This run uses the ASAP7 PDK with modified .lib files. The gates' delay, capacitance and power values were changed, so the results differ from those of the original ASAP7. The other PDK files (.lef, .gds, wire RC) are unchanged.

<file path="config.mk">
export PLATFORM = asap7
export DESIGN_NAME = mux_arbiter4
export DESIGN_NICKNAME = d
export VERILOG_FILES = /design/src/rtl/mux_arbiter4.sv
export SDC_FILE = /design/constraint.sdc
export NUM_CORES = 1
export LEC_CHECK = 0
export BC_NLDM_LIB_FILES = /design/modified/asap7sc7p5t_AO_RVT_FF_nldm_211120.lib /design/modified/asap7sc7p5t_INVBUF_RVT_FF_nldm_220122.lib /design/modified/asap7sc7p5t_OA_RVT_FF_nldm_211120.lib /design/modified/asap7sc7p5t_SIMPLE_RVT_FF_nldm_211120.lib /design/modified/asap7sc7p5t_SEQ_RVT_FF_nldm_220123.lib
export BUFFER_PORTS_ARGS = -buffer_cell BUFx2_ASAP7_75t_R
export CAP_MARGIN = 20
export CORE_MARGIN = 0.5
export CORE_UTILIZATION = 55
export CORNER = BC
export CTS_CLUSTER_SIZE = 8
export DETAILED_ROUTE_END_ITERATION = 8
export GPL_TIMING_DRIVEN = 0
export PLACE_DENSITY = 0.85
export SLEW_MARGIN = 20
export SYNTH_ARGS = -nofsm -noshare
export SYNTH_HDL_FRONTEND = slang
export SYNTH_SLANG_ARGS = --single-unit
</file>
<file path="constraint.sdc">
# times in ps, capacitances in fF
create_clock -name clk -period 280 [get_ports clk]
set_input_delay 42 -clock clk [delete_from_list [all_inputs] [get_ports clk]]
set_output_delay 42 -clock clk [all_outputs]
set_load 2 [all_outputs]
</file>
<file path="src/rtl/mux_arbiter4.sv">
// Round-robin arbiter for four requesters sharing one 4:1 mux, with a per-grant
// hold limit and a one-cycle turnaround between owners.
//
// state | meaning
// IDLE  | no owner; arbitrate on the next edge if any request is up
// GRANT | owner holds the mux; hcnt counts cycles held
// TURN  | one dead cycle after release before arbitrating again
module mux_arbiter4 #(
  parameter int MAX_HOLD = 16
) (
  input  logic       clk,
  input  logic       reset,
  input  logic [3:0] req,
  output logic [3:0] gnt,
  output logic [1:0] sel,
  output logic       busy
);

  typedef enum logic [1:0] {IDLE, GRANT, TURN} state_t;

  localparam logic [7:0] HOLD_LIM = 8'(MAX_HOLD);

  state_t     state, state_nx;
  logic [1:0] ptr, ptr_nx;
  logic [1:0] owner, owner_nx;
  logic [1:0] sel_q, sel_nx;
  logic [7:0] hcnt, hcnt_nx;

  logic [1:0] pick;
  logic [1:0] idx;
  logic       found;

  // Scan from the farthest offset down so the bit closest to ptr wins.
  always_comb begin
    pick  = ptr;
    idx   = ptr;
    found = 1'b0;
    for (int k = 3; k >= 0; k--) begin
      idx = ptr + 2'(k);
      if (req[idx]) begin
        pick  = idx;
        found = 1'b1;
      end
    end
  end

  always_ff @(posedge clk or posedge reset) begin
    if (reset) begin
      state <= IDLE;
      ptr   <= 2'd0;
      owner <= 2'd0;
      sel_q <= 2'd0;
      hcnt  <= 8'd0;
    end else begin
      state <= state_nx;
      ptr   <= ptr_nx;
      owner <= owner_nx;
      sel_q <= sel_nx;
      hcnt  <= hcnt_nx;
    end
  end

  always_comb begin
    state_nx = state;
    ptr_nx   = ptr;
    owner_nx = owner;
    sel_nx   = sel_q;
    hcnt_nx  = hcnt;
    case (state)
      IDLE: begin
        if (found) begin
          state_nx = GRANT;
          owner_nx = pick;
          sel_nx   = pick;
          hcnt_nx  = 8'd1;
        end
      end
      GRANT: begin
        if (!req[owner] || hcnt == HOLD_LIM) begin
          state_nx = TURN;
          ptr_nx   = owner + 2'd1;
        end else if (hcnt < HOLD_LIM) begin
          hcnt_nx = hcnt + 8'd1;
        end
      end
      TURN:    state_nx = IDLE;
      default: state_nx = IDLE;
    endcase
  end

  // Outputs decode only registered state, so reset clears them at once.
  always_comb begin
    gnt  = 4'b0000;
    busy = 1'b0;
    sel  = sel_q;
    if (state == GRANT) begin
      gnt[owner] = 1'b1;
      busy       = 1'b1;
    end
  end

endmodule

</file>
<file path="asap7_excerpts/config.mk">
# From asap7/config.mk (excerpt)
# A value set with ?= is a default, which the design's own settings replace.
export DONT_USE_CELLS          = *x1p*_ASAP7* *xp*_ASAP7*
export DONT_USE_CELLS          += SDF* ICG*
export IO_PLACER_H             ?= M4
export IO_PLACER_V             ?= M5
export PLACE_DENSITY ?= 0.60
export MIN_ROUTING_LAYER       ?= M2
export MIN_CLK_ROUTING_LAYER   ?= M4
export MAX_ROUTING_LAYER       ?= M7
</file>
<file path="asap7_excerpts/tech.lef">
# From asap7/lef/asap7_tech_1x_201209.lef (excerpt)
LAYER M2
  TYPE ROUTING ;
  DIRECTION HORIZONTAL ;
  WIDTH 0.018 ;
  PITCH 0.045 0.036 ;
END M2
LAYER M3
  TYPE ROUTING ;
  DIRECTION VERTICAL ;
  PITCH 0.036 ;
  WIDTH 0.018 ;
END M3
LAYER M4
  TYPE ROUTING ;
  DIRECTION HORIZONTAL ;
  PITCH 0.048 ;
  WIDTH 0.024 ;
END M4
LAYER M5
  TYPE ROUTING ;
  DIRECTION VERTICAL ;
  PITCH 0.048 ;
  WIDTH 0.024 ;
END M5
LAYER M6
  TYPE ROUTING ;
  DIRECTION HORIZONTAL ;
  PITCH 0.064 ;
  WIDTH 0.032 ;
END M6
LAYER M7
  TYPE ROUTING ;
  DIRECTION VERTICAL ;
  PITCH 0.064 ;
  WIDTH 0.032 ;
  TYPE ROUTING ;
  DIRECTION VERTICAL ;
END M7
# From asap7/lef/asap7sc7p5t_28_R_1x_220121a.lef (excerpt)
SITE asap7sc7p5t
  CLASS CORE ;
  SIZE 0.054 BY 0.270 ;
END asap7sc7p5t
</file>
<file path="asap7_excerpts/setRC.tcl">
# From asap7/setRC.tcl (excerpt)
# kohm/um and fF/um, for estimates until the routed wires are extracted.
set_layer_rc -layer M2 -resistance 4.62311E-02 -capacitance 1.84542E-01
set_layer_rc -layer M3 -resistance 3.63251E-02 -capacitance 1.53955E-01
set_layer_rc -layer M4 -resistance 2.03083E-02 -capacitance 1.89434E-01
set_layer_rc -layer M5 -resistance 1.93005E-02 -capacitance 1.71593E-01
set_layer_rc -layer M6 -resistance 1.18619E-02 -capacitance 1.76146E-01
set_layer_rc -layer M7 -resistance 1.25311E-02 -capacitance 1.47030E-01
set_wire_rc -signal -resistance 3.23151E-02 -capacitance 1.73323E-01
set_wire_rc -clock -resistance 5.13971E-02 -capacitance 1.44549E-01
</file>
<file path="asap7_excerpts/modified/cells.lib">
/* modified .lib: these are not the original PDK's values */
/* An excerpt, not the whole library; the values are the modified ones that the flow read. It holds,
   for a selection of cell families, the type with the most total area after synthesis of the first
   run. It also covers part of the worst setup path after synthesis of the first run. Some of that
   path's arcs have their delay table, with only the index points near the path's slews and loads.
   Where several tables fit an arc's edges, the slowest sets its delay; tables that set no delay on
   this path are left out. The other tables are samples, cut to their first index points. Units and
   nominal conditions, the same in each file, are given once. Everything else is left out. */
/* /design/modified/asap7sc7p5t_AO_RVT_FF_nldm_211120.lib (modified) */
library (asap7sc7p5t_AO_RVT_FF_nldm_211120) {
  delay_model : table_lookup;
  capacitive_load_unit (1,ff);
  leakage_power_unit : "1pW";
  time_unit : "1ps";
  voltage_unit : "1V";
  input_threshold_pct_fall : 50;
  input_threshold_pct_rise : 50;
  nom_voltage : 0.77;
  output_threshold_pct_fall : 50;
  output_threshold_pct_rise : 50;
  slew_lower_threshold_pct_fall : 10;
  slew_lower_threshold_pct_rise : 10;
  slew_upper_threshold_pct_fall : 90;
  slew_upper_threshold_pct_rise : 90;
  lu_table_template (delay_template_7x7_x1) {
    variable_1 : input_net_transition;
    variable_2 : total_output_net_capacitance;
  }
  cell (AO21x1_ASAP7_75t_R) {
    area : 0.08748;
    leakage_power () {
      value : 173.052;
    }
    pin (Y) {
      direction : output;
      function : "(A1 * A2) + (B)";
      timing () {
        related_pin : "A1";
        timing_sense : positive_unate;
        timing_type : combinational;
        cell_rise (delay_template_7x7_x1) {
          index_1 ("5, 10, 20");
          index_2 ("0.72, 1.44");
          values ( \
            "18.3352, 21.7176", \
            "19.6407, 23.0287", \
            "21.8023, 25.2522" \
          );
        }
      }
    }
    pin (A1) {
      direction : input;
      capacitance : 0.75021;
    }
    pin (A2) {
      direction : input;
      capacitance : 0.767349;
    }
    pin (B) {
      direction : input;
      capacitance : 0.7677;
    }
  }
}
/* /design/modified/asap7sc7p5t_INVBUF_RVT_FF_nldm_220122.lib (modified) */
library (asap7sc7p5t_INVBUF_RVT_FF_nldm_211120) {
  lu_table_template (delay_template_7x7_x1) {
    variable_1 : input_net_transition;
    variable_2 : total_output_net_capacitance;
  }
  cell (BUFx3_ASAP7_75t_R) {
    area : 0.08748;
    leakage_power () {
      value : 249.188;
    }
    pin (Y) {
      direction : output;
      function : "A";
      timing () {
        related_pin : "A";
        timing_sense : positive_unate;
        timing_type : combinational;
        cell_fall (delay_template_7x7_x1) {
          index_1 ("10, 20");
          index_2 ("2.88, 5.76, 11.52");
          values ( \
            "15.4008, 18.1104, 22.91", \
            "18.4813, 21.196, 26.0084" \
          );
        }
      }
    }
    pin (A) {
      direction : input;
      capacitance : 0.915437;
    }
  }
  cell (INVx1_ASAP7_75t_R) {
    area : 0.04374;
    leakage_power () {
      value : 72.0818;
    }
    pin (Y) {
      direction : output;
      function : "!A";
      timing () {
        related_pin : "A";
        timing_sense : negative_unate;
        timing_type : combinational;
        cell_fall (delay_template_7x7_x1) {
          index_1 ("40, 80");
          index_2 ("2.88, 5.76");
          values ( \
            "29.537, 43.0548", \
            "37.9532, 56.2905" \
          );
        }
      }
    }
    pin (A) {
      direction : input;
      capacitance : 0.738413;
    }
  }
}
/* /design/modified/asap7sc7p5t_OA_RVT_FF_nldm_211120.lib (modified) */
library (asap7sc7p5t_OA_RVT_FF_nldm_211120) {
  lu_table_template (delay_template_7x7_x1) {
    variable_1 : input_net_transition;
    variable_2 : total_output_net_capacitance;
  }
  power_lut_template (power_template_7x7_x1) {
    variable_1 : input_transition_time;
    variable_2 : total_output_net_capacitance;
  }
  cell (OA211x2_ASAP7_75t_R) {
    area : 0.11664;
    pin (Y) {
      direction : output;
      function : "(A1 * B * C) + (A2 * B * C)";
      timing () {
        related_pin : "C";
        timing_sense : positive_unate;
        timing_type : combinational;
        when : "(A1 * A2 * B)";
        cell_fall (delay_template_7x7_x1) {
          index_1 ("20, 40, 80");
          index_2 ("1.44, 2.88");
          values ( \
            "38.022, 41.4999", \
            "46.4647, 49.945", \
            "60.8149, 64.5179" \
          );
        }
      }
    }
    pin (A1) {
      direction : input;
      capacitance : 0.546578;
    }
    pin (A2) {
      direction : input;
      capacitance : 0.576123;
    }
    pin (B) {
      direction : input;
      capacitance : 0.441387;
    }
    pin (C) {
      direction : input;
      capacitance : 0.451734;
    }
  }
  cell (OA21x2_ASAP7_75t_R) {
    area : 0.10206;
    leakage_power () {
      value : 162.198;
    }
    pin (Y) {
      direction : output;
      function : "(A1 * B) + (A2 * B)";
      internal_power () {
        related_pin : "B";
        when : "(!A1 * A2)";
        rise_power (power_template_7x7_x1) {
          index_1 ("5, 10");
          index_2 ("1.44, 2.88, 5.76");
          values ( \
            "0.305118, 0.319238, 0.334973", \
            "0.296827, 0.31001, 0.326581" \
          );
        }
      }
    }
    pin (A1) {
      direction : input;
      capacitance : 0.624541;
    }
    pin (A2) {
      direction : input;
      capacitance : 0.654975;
    }
    pin (B) {
      direction : input;
      capacitance : 0.642684;
    }
  }
  cell (OA31x2_ASAP7_75t_R) {
    area : 0.2187;
    pin (Y) {
      direction : output;
      function : "(A1 * B1) + (A2 * B1) + (A3 * B1)";
      timing () {
        related_pin : "A2";
        timing_sense : positive_unate;
        timing_type : combinational;
        cell_fall (delay_template_7x7_x1) {
          index_1 ("5, 10, 20");
          index_2 ("1.44, 2.88");
          values ( \
            "20.1268, 23.1384", \
            "21.4663, 24.4671", \
            "24.0011, 27.016" \
          );
        }
      }
    }
    pin (A1) {
      direction : input;
      capacitance : 0.986628;
    }
    pin (A2) {
      direction : input;
      capacitance : 0.990978;
    }
    pin (A3) {
      direction : input;
      capacitance : 1.17028;
    }
    pin (B1) {
      direction : input;
      capacitance : 0.561726;
    }
  }
}
/* /design/modified/asap7sc7p5t_SIMPLE_RVT_FF_nldm_211120.lib (modified) */
library (asap7sc7p5t_SIMPLE_RVT_FF_nldm_250407) {
  lu_table_template (delay_template_7x7) {
    variable_1 : input_net_transition;
    variable_2 : total_output_net_capacitance;
  }
  power_lut_template (power_template_7x7) {
    variable_1 : input_transition_time;
    variable_2 : total_output_net_capacitance;
  }
  cell (AND3x1_ASAP7_75t_R) {
    area : 0.08748;
    cell_leakage_power : 158.626;
    leakage_power () {
      value : 158.626;
    }
    pin (Y) {
      direction : output;
      function : "(A * B * C)";
    }
    pin (A) {
      direction : input;
      capacitance : 0.75132;
    }
    pin (B) {
      direction : input;
      capacitance : 0.704314;
    }
    pin (C) {
      direction : input;
      capacitance : 0.74223;
    }
  }
  cell (AND3x2_ASAP7_75t_R) {
    area : 0.10206;
    pin (Y) {
      direction : output;
      function : "(A * B * C)";
      timing () {
        related_pin : "C";
        timing_sense : positive_unate;
        timing_type : combinational;
        cell_rise (delay_template_7x7) {
          index_1 ("10, 20");
          index_2 ("1.44, 2.88");
          values ( \
            "28.6701, 32.5636", \
            "30.3694, 34.2648" \
          );
        }
      }
    }
    pin (A) {
      direction : input;
      capacitance : 0.752245;
    }
    pin (B) {
      direction : input;
      capacitance : 0.704185;
    }
    pin (C) {
      direction : input;
      capacitance : 0.742346;
    }
  }
  cell (NAND2x1_ASAP7_75t_R) {
    area : 0.08748;
    cell_leakage_power : 148.967;
    leakage_power () {
      value : 148.967;
    }
    pin (Y) {
      direction : output;
      function : "(!A) + (!B)";
      timing () {
        related_pin : "A";
        timing_sense : negative_unate;
        timing_type : combinational;
        cell_rise (delay_template_7x7) {
          index_1 ("5, 10, 20");
          index_2 ("0.72, 1.44, 2.88");
          values ( \
            "11.71, 14.7334, 20.6104", \
            "14.1849, 17.2264, 23.1435", \
            "18.5644, 22.1833, 28.3336" \
          );
        }
      }
      internal_power () {
        related_pin : "B";
        rise_power (power_template_7x7) {
          index_1 ("5, 10");
          index_2 ("0.72, 1.44, 2.88");
          values ( \
            "0.271942, 0.29732, 0.320541", \
            "0.248027, 0.270045, 0.295656" \
          );
        }
      }
    }
    pin (A) {
      direction : input;
      capacitance : 1.20846;
    }
    pin (B) {
      direction : input;
      capacitance : 1.21022;
    }
  }
  cell (NOR2x1_ASAP7_75t_R) {
    area : 0.08748;
    cell_leakage_power : 65.5982;
    leakage_power () {
      value : 65.5982;
    }
    pin (Y) {
      direction : output;
      function : "(!A * !B)";
      timing () {
        related_pin : "A";
        timing_sense : negative_unate;
        timing_type : combinational;
        cell_rise (delay_template_7x7) {
          index_1 ("5, 10");
          index_2 ("0.72, 1.44");
          values ( \
            "10.5712, 13.5144", \
            "12.47, 15.5072" \
          );
        }
      }
    }
    pin (A) {
      direction : input;
      capacitance : 1.42717;
    }
    pin (B) {
      direction : input;
      capacitance : 1.44649;
    }
  }
  cell (OR3x1_ASAP7_75t_R) {
    area : 0.08748;
    cell_leakage_power : 165.999;
    leakage_power () {
      value : 165.999;
    }
    pin (Y) {
      direction : output;
      function : "(A) + (B) + (C)";
      timing () {
        related_pin : "A";
        timing_sense : positive_unate;
        timing_type : combinational;
        cell_rise (delay_template_7x7) {
          index_1 ("5, 10");
          index_2 ("0.72, 1.44, 2.88");
          values ( \
            "12.4819, 15.0826, 19.9572", \
            "14.2403, 16.8443, 21.7282" \
          );
        }
      }
    }
    pin (A) {
      direction : input;
      capacitance : 0.601399;
    }
    pin (B) {
      direction : input;
      capacitance : 0.564132;
    }
    pin (C) {
      direction : input;
      capacitance : 0.594567;
    }
  }
  cell (TIEHIx1_ASAP7_75t_R) {
    area : 0.04374;
    cell_leakage_power : 2.02374;
    leakage_power () {
      value : 2.02374;
    }
    pin (H) {
      direction : output;
      function : "1";
    }
  }
  cell (XNOR2x2_ASAP7_75t_R) {
    area : 0.16038;
    cell_leakage_power : 209.936;
    leakage_power () {
      value : 209.936;
    }
    pin (Y) {
      direction : output;
      function : "(A * B) + (!A * !B)";
      timing () {
        related_pin : "A";
        timing_sense : non_unate;
        timing_type : combinational;
        cell_rise (delay_template_7x7) {
          index_1 ("5, 10, 20");
          index_2 ("1.44, 2.88, 5.76");
          values ( \
            "19.4912, 21.6225, 25.4491", \
            "20.5773, 22.7137, 26.5364", \
            "22.4781, 24.6118, 28.4444" \
          );
        }
      }
    }
    pin (A) {
      direction : input;
      capacitance : 1.28787;
    }
    pin (B) {
      direction : input;
      capacitance : 1.20706;
    }
  }
}
/* /design/modified/asap7sc7p5t_SEQ_RVT_FF_nldm_220123.lib (modified) */
library (asap7sc7p5t_SEQ_RVT_FF_nldm_220123) {
  lu_table_template (delay_template_7x7) {
    variable_1 : input_net_transition;
    variable_2 : total_output_net_capacitance;
  }
  power_lut_template (passive_power_template_7x1) {
    variable_1 : input_transition_time;
  }
  cell (DFFASRHQNx1_ASAP7_75t_R) {
    area : 0.37908;
    leakage_power () {
      value : 392.782;
    }
    pin (QN) {
      direction : output;
      function : "IQN";
      timing () {
        related_pin : "CLK";
        timing_sense : non_unate;
        timing_type : rising_edge;
        cell_rise (delay_template_7x7) {
          index_1 ("5, 10");
          index_2 ("1.44, 2.88, 5.76");
          values ( \
            "50.9995, 58.3448, 70.5391", \
            "52.9213, 60.2701, 72.4618" \
          );
        }
      }
    }
    pin (CLK) {
      direction : input;
      capacitance : 0.56353;
      internal_power () {
        when : "(!D * !RESETN * !SETN * !QN)";
        rise_power (passive_power_template_7x1) {
          index_1 ("5, 10, 20");
          values ( \
            "0.578685, 0.570312, 0.562202" \
          );
        }
      }
    }
    pin (D) {
      direction : input;
      capacitance : 0.69824;
    }
    pin (RESETN) {
      direction : input;
      capacitance : 0.899258;
    }
    pin (SETN) {
      direction : input;
      capacitance : 1.3042;
    }
    ff (IQN,IQNN) {
      clear : "!SETN";
      clocked_on : "CLK";
      next_state : "!D";
      preset : "!RESETN";
    }
  }
}
</file>
Results with the modified .lib:
### Use of the excerpt's cells after synthesis of the first run

Cells by type:

| cell type | number | area of all instances (um2) |
|---|---|---|
| DFFASRHQNx1 | 14 | 5.307 |
| NAND2x1 | 10 | 0.875 |
| OA21x2 | 6 | 0.612 |
| AND3x1 | 6 | 0.525 |
| INVx1 | 12 | 0.525 |
| NOR2x1 | 6 | 0.525 |
| OA211x2 | 3 | 0.350 |
| AO21x1 | 3 | 0.262 |
| OR3x1 | 3 | 0.262 |
| OA31x2 | 1 | 0.219 |
| XNOR2x2 | 1 | 0.160 |
| AND3x2 | 1 | 0.102 |
| BUFx3 | 1 | 0.087 |
| TIEHIx1 | 1 | 0.044 |
| other types (13) | 22 | 2.347 |
| all cells | 90 | 12.203 |

### Slew, load and delay along the worst setup path after synthesis of the first run

No wires, ideal clock.

| start of the path | value |
|---|---|
| kind | reg2reg |
| launch clock arrival | 0.0 ps |

Arcs:

| cell type | pins | edge in and out | input slew (ps) | load capacitance (fF) | arc delay (ps) | arrival at the output (ps) |
|---|---|---|---|---|---|---|
| DFFASRHQNx1 | CLK->QN | rise->rise | 0.0 | 4.57 | 63.6 | 63.6 |
| INVx1 | A->Y | rise->fall | 46.7 | 3.96 | 36.3 | 99.9 |
| OA211x2 | C->Y | fall->fall | 46.0 | 1.55 | 48.9 | 148.8 |
| OA31x2 | A2->Y | fall->fall | 14.3 | 1.48 | 22.6 | 171.5 |
| BUFx3 | A->Y | fall->fall | 12.6 | 9.48 | 22.0 | 193.5 |
| OAI21x1 | A1->Y | fall->rise | 18.7 | 0.74 | 13.6 | 207.0 |
| AND3x2 | C->Y | rise->rise | 16.6 | 0.70 | 27.8 | 234.8 |

| at the end point | value |
|---|---|
| arrival time | 234.8 ps |
| required time | 261.0 ps |
| setup slack | 26.2 ps |

Results with the modified .lib:
==> results of run 1 <==
[worst min path at each step]
| stage | from | end | slack, ps | cells past startpoint |
|---|---|---|---|---|
| finish | reset | state[1] | 37 | 2 |
| floorplan | hcnt[7] | hcnt[7] | 56 | 1 |
| CTS | reset | ptr[0] | 37 | 2 |
| global placement | hcnt[7] | hcnt[7] | 57 | 1 |
| global route | reset | state[1] | 41 | 2 |
| detailed placement | hcnt[6] | hcnt[6] | 59 | 1 |
[metrics by stage]
step	utilization [%]	total power [mW]	worst slack, ps	hold WS, ps
2_1_floorplan	-	0.473	26.2	55.6
3_3_place_gp	68.7	0.513	11.8	57.4
3_5_place_dp	68.7	0.516	9.62	58.6
4_1_cts	70.5	0.578	17.5	37.4
5_1_grt	70.5	0.592	8.38	40.8
6_report	70.5	0.577	16.7	36.5
[kinds of logic after synthesis]
family	after synthesis	share of synthesized area [%]
AND/OR/NAND/NOR	35	26.5
AO/OA/AOI/OAI	23	21.7
flip-flops	14	43.5
buffers and inverters	16	6.57
other	1	0.358
XOR/XNOR	1	1.31
[layout make-up]
type,instances,share of cell area (%)
Sequential cell,14,35.3
Tap cell,34,6.60
Buffer,2,1.07
Clock buffer,4,2.62
Inverter,14,4.27
Timing Repair Buffer,12,5.82
Tie cell,14,4.07
Multi-Input combinational cell,59,40.3
[layer usage]
layer  wire [um]  part of all wire (%)
M2            78                    37
M5             6                   2.9
M3           107                    51
M7             0                     0
M6             0                     0
M4            16                   7.7
[registers in the layout, indices dropped and copies added (netlist names)]
register / count
state: 2
ptr: 2
sel: 2
hcnt: 8
[cells in the mapped netlist, drive strengths merged, types with 2 or more instances]
cell       instances
OA211              3
AO21               3
OR4                2
AND2               4
INV               14
BUF                2
NOR2               6
AO32               3
DFFASRHQN         14
OA21               6
AO22               2
NAND2             10
OR3                4
AND3               7
OAI21              4
[critical path: stages (launching register included)]
cell and delay (ps):
DFFASRHQNx1 74, INVx1 34, OA211x2 48, OA31x2 23, BUFx3 23, OAI21x1 15
AND3x2 28
[power by group through the flow]
stage	Clock, mW	Combinational [mW]	Sequential (mW)
6_report	0.0626	0.320	0.195
3_3_place_gp	0	0.316	0.197
2_1_floorplan	0	0.279	0.195
3_5_place_dp	0	0.318	0.198
5_1_grt	0.0657	0.331	0.196
4_1_cts	0.0638	0.320	0.195
==> reports/summary.txt, run 1 <==
outcome - finished clean
Critical Path RT - 296 ps
Pwr Density - 38400 mW/mm^2
sequential share of power - 33.7%
placed cell area - 14.6 um^2
area of the multi-input gates - 6.05 um^2
top-area cell type share of the netlist area - 43.5%
# H-tree levels - 1
core area - 21.3 um^2
final wirelength - 209 um
final setup TNS - 0 ps
most common cell after layout, fill and taps aside - BUFx2
Period minus WS final - 263 ps
Synth area leaders - DFFASRHQNx1 (43%), NAND2x1 (7.2%), OA21x2 (5.0%)
Area Growth Syn to Fin - 23.2%
global-route wire length before repair - 340 um
Post-CTS Setup Inserts - 0
FP Rows - 17
vias per inst - 5.92
worst-margin pin slew - 145 ps
synthesized cell area - 12.2 um^2
worst setup path end - hcnt[3]
Psw - 201 uW
vias in the first global route - 837
layout cell share with drive strength beyond 1 - 32.8%
maximum VDD drop - 12.2 mV
CTS tree - done
TritonCTS Sinks - 14
M3 Usage GRT - 16.2%
prevailing post-synth register cell - DFFASRHQNx1
CP max FO - 10
Clock power frac - 10.8%
Reg area - 5.31 um^2
Nets - 126
Pre-Repair DR Iteration Count - 2
Yosys Warn Count - 1
r2r worst-path depth - 6
CP arrival - 280 ps
CP Class - register to register
fin. max-slew vios - 0
post-synthesis cell type count - 27
Setup crit end kind - register
detailed router's first-iteration violation count - 4
Fmax - 3800 MHz
ANT cells - 0
M2 Track Usage GR - 18.9%
largest net degree at the start of global routing - 15
Cell Count, Final, Fillers Out - 153
GRT Util Overall - 8.13%
grt total ovfl - 0
FF+latch count, synth - 14
hold buffer count at cts - 0
Max clock buf depth - 2
RR Startpoint - sel[1]
Final ANT Viol Nets - 0
cell count after synthesis - 90
fillcell total - 122
fin crit share - 94.0%
die extent in y - 5.71 um
Skew-Pair Late Insertion Delay - 33 ps
most frequent cells in the layout - BUFx2 (16), DFFASRHQNx1 (14), TIEHIx1 (14), INVx1 (12), NAND2x1 (10)
post-cts resize count - 0
sequential fraction of the synthesis area - 43.5%
Leakage - 14.0 nW
Async S/R FF share, synth - 100%
number of CTS-inserted buffers - 3
final setup vio count - 0
# DRC - 0
Critical Path Source Type - register
min-delay worst type - input port to async pin
I/O Pins - 13
CTS clock-pin slew for the worst setup and hold paths - 21 ps
M4 usage - 1.52%
gp weighted congestion - 0.500
switching portion of total power - 34.8%
Internal - 377 uW
Worst slew margin - 54.7%
CTS root buffer - BUFx2
area leader, netlist - DFFASRHQNx1
GR peak layer - M2
vias - 906
Die ar. - 32.6 um^2
Placed Instances - 149
worst clock skew - 2.61 ps
crit path launch - sel[1]
reg2reg end - hcnt[3]
Reg2Reg Setup Slack - 17 ps
die width - 5.71 um
Starting Density - 57.2%
Comb pwr share - 55.5%
IO Port Bufs - 12
Final HPWL DP - 162 um
cell area after layout - 15.0 um^2
average routed wire per standard cell - 1.37 um
Avg Inst Size Synth - 0.136 um^2
RSZ-0062 raised after global routing - false
Max Cap Viol - 0
Final Hold Viols - 0
Power figures use the tool's default switching activity.
==> inputs of run 2 (changes only) <==
--- a/config.mk
+++ b/config.mk
@@ -7,13 +7,14 @@
 export LEC_CHECK = 0
 export BC_NLDM_LIB_FILES = /design/modified/asap7sc7p5t_AO_RVT_FF_nldm_211120.lib /design/modified/asap7sc7p5t_INVBUF_RVT_FF_nldm_220122.lib /design/modified/asap7sc7p5t_OA_RVT_FF_nldm_211120.lib /design/modified/asap7sc7p5t_SIMPLE_RVT_FF_nldm_211120.lib /design/modified/asap7sc7p5t_SEQ_RVT_FF_nldm_220123.lib
 export BUFFER_PORTS_ARGS = -buffer_cell BUFx2_ASAP7_75t_R
-export CAP_MARGIN = 20
+export CAP_MARGIN = 40
 export CORE_MARGIN = 0.5
 export CORE_UTILIZATION = 55
 export CORNER = BC
 export CTS_CLUSTER_SIZE = 8
 export DETAILED_ROUTE_END_ITERATION = 8
 export GPL_TIMING_DRIVEN = 0
+export MAX_ROUTING_LAYER = M5
 export PLACE_DENSITY = 0.85
 export SLEW_MARGIN = 20
 export SYNTH_ARGS = -nofsm -noshare
Results with the modified .lib:
==> reports/summary.txt, run 2 (same netlist as run 1, synthesis figures left out) <==
Critical Path RT - 296 ps
hold buffer count at cts - 0
fin util - 70.5%
CTS root buffer - BUFx2
final wirelength - 209 um
Worst slew margin - 54.7%
die width - 5.71 um
fin crit share - 93.8%
layout cell share with drive strength beyond 1 - 32.8%
Pre-Repair DR Iteration Count - 2
FP Rows - 17
Critical Path Source Type - register
most frequent cells in the layout - BUFx2 (16), DFFASRHQNx1 (14), TIEHIx1 (14), INVx1 (12), NAND2x1 (10)
Die ar. - 32.6 um^2
CP Class - register to register
Post-CTS Setup Inserts - 0
Pwr Density - 38400 mW/mm^2
vias - 901
r2r worst-path depth - 6
Area Growth Syn to Fin - 23.2%
worst clock skew - 2.76 ps
IO Port Bufs - 12
most common cell after layout, fill and taps aside - BUFx2
fin. max-slew vios - 0
grt total ovfl - 0
CP arrival - 279 ps
final setup vio count - 0
global-route wire length before repair - 339 um
outcome - finished clean
# H-tree levels - 1
average routed wire per standard cell - 1.37 um
vias per inst - 5.89
cell area after layout - 15.0 um^2
min-delay worst type - input port to async pin
Cell Count, Final, Fillers Out - 153
GRT Util Overall - 10.5%
# DRC - 0
Reg with most FFs - hcnt
Fmax - 3810 MHz
detailed router's first-iteration violation count - 9
vias in the first global route - 840
RSZ-0062 raised after global routing - false
maximum VDD drop - 12.2 mV
Final ANT Viol Nets - 0
CTS tree - done
Max Cap Viol - 0
largest net degree at the start of global routing - 15
die extent in y - 5.71 um
Starting Density - 57.2%
Final HPWL DP - 162 um
worst-margin pin slew - 145 ps
CTS clock-pin slew for the worst setup and hold paths - 21 ps
ANT cells - 0
I/O Pins - 13
max reg flops - 8
core area - 21.3 um^2
placed cell area - 14.6 um^2
post-cts resize count - 0
Setup crit end kind - register
Placed Instances - 149
post-layout total power - 578 uW
CP max FO - 10
Skew-Pair Late Insertion Delay - 33 ps
gp weighted congestion - 0.564
Nets - 126
Max clock buf depth - 2
Final Hold Viols - 0
Leakage - 14.0 nW
final setup TNS - 0 ps
TritonCTS Sinks - 14
number of CTS-inserted buffers - 3
fillcell total - 122
Period minus WS final - 263 ps
==> run 2: cell counts in the layout (fill, tap and decap cells not counted) <==
Identical to the previous run, type by type.
==> run 2: cell type report <==
| class | instances | area [um^2] | area share (%) |
|---|---|---|---|
| Buffer | 2 | 0.160 | 1.07 |
| Clock buffer | 4 | 0.394 | 2.62 |
| Inverter | 14 | 0.642 | 4.27 |
| Multi-Input combinational cell | 59 | 6.05 | 40.3 |
| Sequential cell | 14 | 5.31 | 35.3 |
| Tap cell | 34 | 0.991 | 6.60 |
| Tie cell | 14 | 0.612 | 4.07 |
| Timing Repair Buffer | 12 | 0.875 | 5.82 |
==> run 2: final timing paths <==
path	startpoint	end	slack [ps]
max in group asynchronous	reset	hcnt[1]	219
setup / recovery	sel[1]	hcnt[3]	17
min in group clk	req[1]	sel[0]	53
hold / removal	reset	state[1]	36
hold reg to reg	hcnt[6]	hcnt[6]	59
setup reg to reg	sel[1]	hcnt[3]	17
==> run 2: per-stage QoR <==
| step | hold WS (ps) | worst slack [ps] |
|---|---|---|
| 2_1_floorplan | 55.6 | 26.2 |
| 3_3_place_gp | 57.5 | 11.7 |
| 3_5_place_dp | 58.6 | 9.57 |
| 4_1_cts | 37.4 | 17.5 |
| 5_1_grt | 40.8 | 7.79 |
| 6_report | 36.3 | 17.5 |
==> run 2: worst max-delay path, cell delays in order, from the launching register on <==
cell,delay [ps]
DFFASRHQNx1,74
INVx1,34
OA211x2,48
OA31x2,23
BUFx3,23
OAI21x1,15
AND3x2,28
==> run 2: per-layer routing <==
layer / vias up / track usage, % / wire [um]
M1: 350 / - / -
M2: 491 / 18.5 / 77
M3: 50 / 15.9 / 108
M4: 10 / 1.77 / 17
M5: 0 / 3.66 / 5
M6: 0 / - / 0
M7: - / - / 0
==> run 2: power by group <==
| part | total, mW | switching [mW] | internal, mW | leakage [nW] |
|---|---|---|---|---|
| Sequential | 0.194 | 0.0264 | 0.168 | 3.20 |
| Combinational | 0.320 | 0.147 | 0.173 | 10.2 |
| Clock | 0.0627 | 0.0273 | 0.0354 | 0.540 |
==> inputs of run 3 (changes only) <==
--- a/config.mk
+++ b/config.mk
@@ -8,6 +8,7 @@
 export BC_NLDM_LIB_FILES = /design/modified/asap7sc7p5t_AO_RVT_FF_nldm_211120.lib /design/modified/asap7sc7p5t_INVBUF_RVT_FF_nldm_220122.lib /design/modified/asap7sc7p5t_OA_RVT_FF_nldm_211120.lib /design/modified/asap7sc7p5t_SIMPLE_RVT_FF_nldm_211120.lib /design/modified/asap7sc7p5t_SEQ_RVT_FF_nldm_220123.lib
 export BUFFER_PORTS_ARGS = -buffer_cell BUFx2_ASAP7_75t_R
 export CAP_MARGIN = 40
+export CORE_ASPECT_RATIO = 1.25
 export CORE_MARGIN = 0.5
 export CORE_UTILIZATION = 55
 export CORNER = BC
@@ -15,7 +16,7 @@
 export DETAILED_ROUTE_END_ITERATION = 8
 export GPL_TIMING_DRIVEN = 0
 export MAX_ROUTING_LAYER = M5
-export PLACE_DENSITY = 0.85
+export PLACE_DENSITY = 0.8
 export SLEW_MARGIN = 20
 export SYNTH_ARGS = -nofsm -noshare
 export SYNTH_HDL_FRONTEND = slang
Results with the modified .lib:
==> reports/summary.txt, run 3 (same netlist as run 1, synthesis figures left out) <==
Leakage - 13.7 nW
Clock power frac - 7.6%
max reg flops - 8
CTS root buffer - BUFx2
worst clock skew - 2.37 ps
post-layout total power - 556 uW
Reg with most FFs - hcnt
Final ANT Viol Nets - 0
final setup TNS - 0 ps
PnR worst setup slack - 20.7 ps
min-delay worst type - input port to async pin
Internal - 358 uW
IO Port Bufs - 12
hold buffer count at cts - 0
switching portion of total power - 35.5%
Pwr Density - 37100 mW/mm^2
Max Cap Viol - 0
Critical Path RT - 296 ps
Placed Instances - 153
CTS clock-pin slew for the worst setup and hold paths - 19 ps
pre-CTS setup slack - 11.4 ps
grt total ovfl - 0
Setup crit end kind - register
Comb pwr share - 57.6%
Pre-Repair DR Iteration Count - 2
fin util - 70.2%
Skew-Pair Late Insertion Delay - 32 ps
CP Class - register to register
gp weighted congestion - 0.522
vias per inst - 5.63
worst-margin pin slew - 145 ps
most frequent cells in the layout - BUFx2 (16), DFFASRHQNx1 (14), TIEHIx1 (14), INVx1 (12), NAND2x1 (10)
fin. max-slew vios - 0
die width - 5.21 um
I/O Pins - 13
layout cell share with drive strength beyond 1 - 32.2%
ANT cells - 0
fin crit share - 92.6%
Final HPWL DP - 157 um
cell area after layout - 15.0 um^2
CTS tree - done
average routed wire per standard cell - 1.27 um
Hold WS - 38.3 ps
Fmax - 3860 MHz
TritonCTS Sinks - 14
maximum VDD drop - 11.1 mV
vias - 879
Period minus WS final - 259 ps
Worst slew margin - 54.6%
GRT Util Overall - 10.7%
Final Hold Viols - 0
post-cts resize count - 0
Psw - 197 uW
core area - 21.3 um^2
detailed router's first-iteration violation count - 10
largest net degree at the start of global routing - 15
Reg2Reg Setup Slack - 21 ps
vias in the first global route - 823
die extent in y - 6.27 um
Starting Density - 57.2%
Nets - 126
CP max FO - 10
Post-CTS Setup Inserts - 0
wl on M2 - 77 um
Max clock buf depth - 2
number of CTS-inserted buffers - 3
placed cell area - 14.8 um^2
# DRC - 0
Die ar. - 32.7 um^2
# H-tree levels - 1
global-route wire length before repair - 332 um
M3 routed WL - 101 um
most common cell after layout, fill and taps aside - BUFx2
Area Growth Syn to Fin - 22.7%
outcome - finished clean
Cell Count, Final, Fillers Out - 156
sequential share of power - 34.9%
RSZ-0062 raised after global routing - false
CP arrival - 276 ps
FP Rows - 19
M4 routed WL - 13 um
final setup vio count - 0
Critical Path Source Type - register
final wirelength - 198 um
-- run 3: cell types whose count changed in the layout (fill, tap and decap cells not counted) --
cell and delta:
BUFx8 -1
-- run 3: routing by layer --
metal,GRT usage [%],part of all wire (%),vias to the layer above
M7,-,0,-
M6,-,0,0
M5,2.45,2.5,0
M4,2.33,6.6,8
M3,17.2,51,42
M2,18.3,39,480
M1,-,-,349
-- run 3: worst max-delay path: stages (launching register included) --
cell and delay, ps:
DFFASRHQNx1 72, INVx1 32, OA211x2 48, OA31x2 24, BUFx3 23, OAI21x1 15
AND3x2 29
-- run 3: power groups by stage --
| stage | clock, mW | combinational [mW] | sequential [mW] |
|---|---|---|---|
| 2_1_floorplan | 0 | 0.279 | 0.195 |
| 3_3_place_gp | 0 | 0.317 | 0.197 |
| 3_5_place_dp | 0 | 0.320 | 0.197 |
| 4_1_cts | 0.0432 | 0.321 | 0.194 |
| 5_1_grt | 0.0450 | 0.332 | 0.195 |
| 6_report | 0.0421 | 0.320 | 0.194 |
-- run 3: worst paths after layout --
check,from,to,cells after the start
max in group asynchronous,reset,sel[1],2
min in group clk,req[1],sel[0],3
max reg2reg,sel[1],hcnt[3],6
min reg2reg,hcnt[4],hcnt[4],1
max,sel[1],hcnt[3],6
min,reset,state[1],2
-- run 3: cell type report --
type	count	area (um^2)
clock buffer	3	0.219
buffer	2	0.160
tie	14	0.612
tap	38	1.11
fill	131	6.36
sequential	14	5.31
timing repair buffer	12	0.875
multi-input combinational	59	6.05
inverter	14	0.642
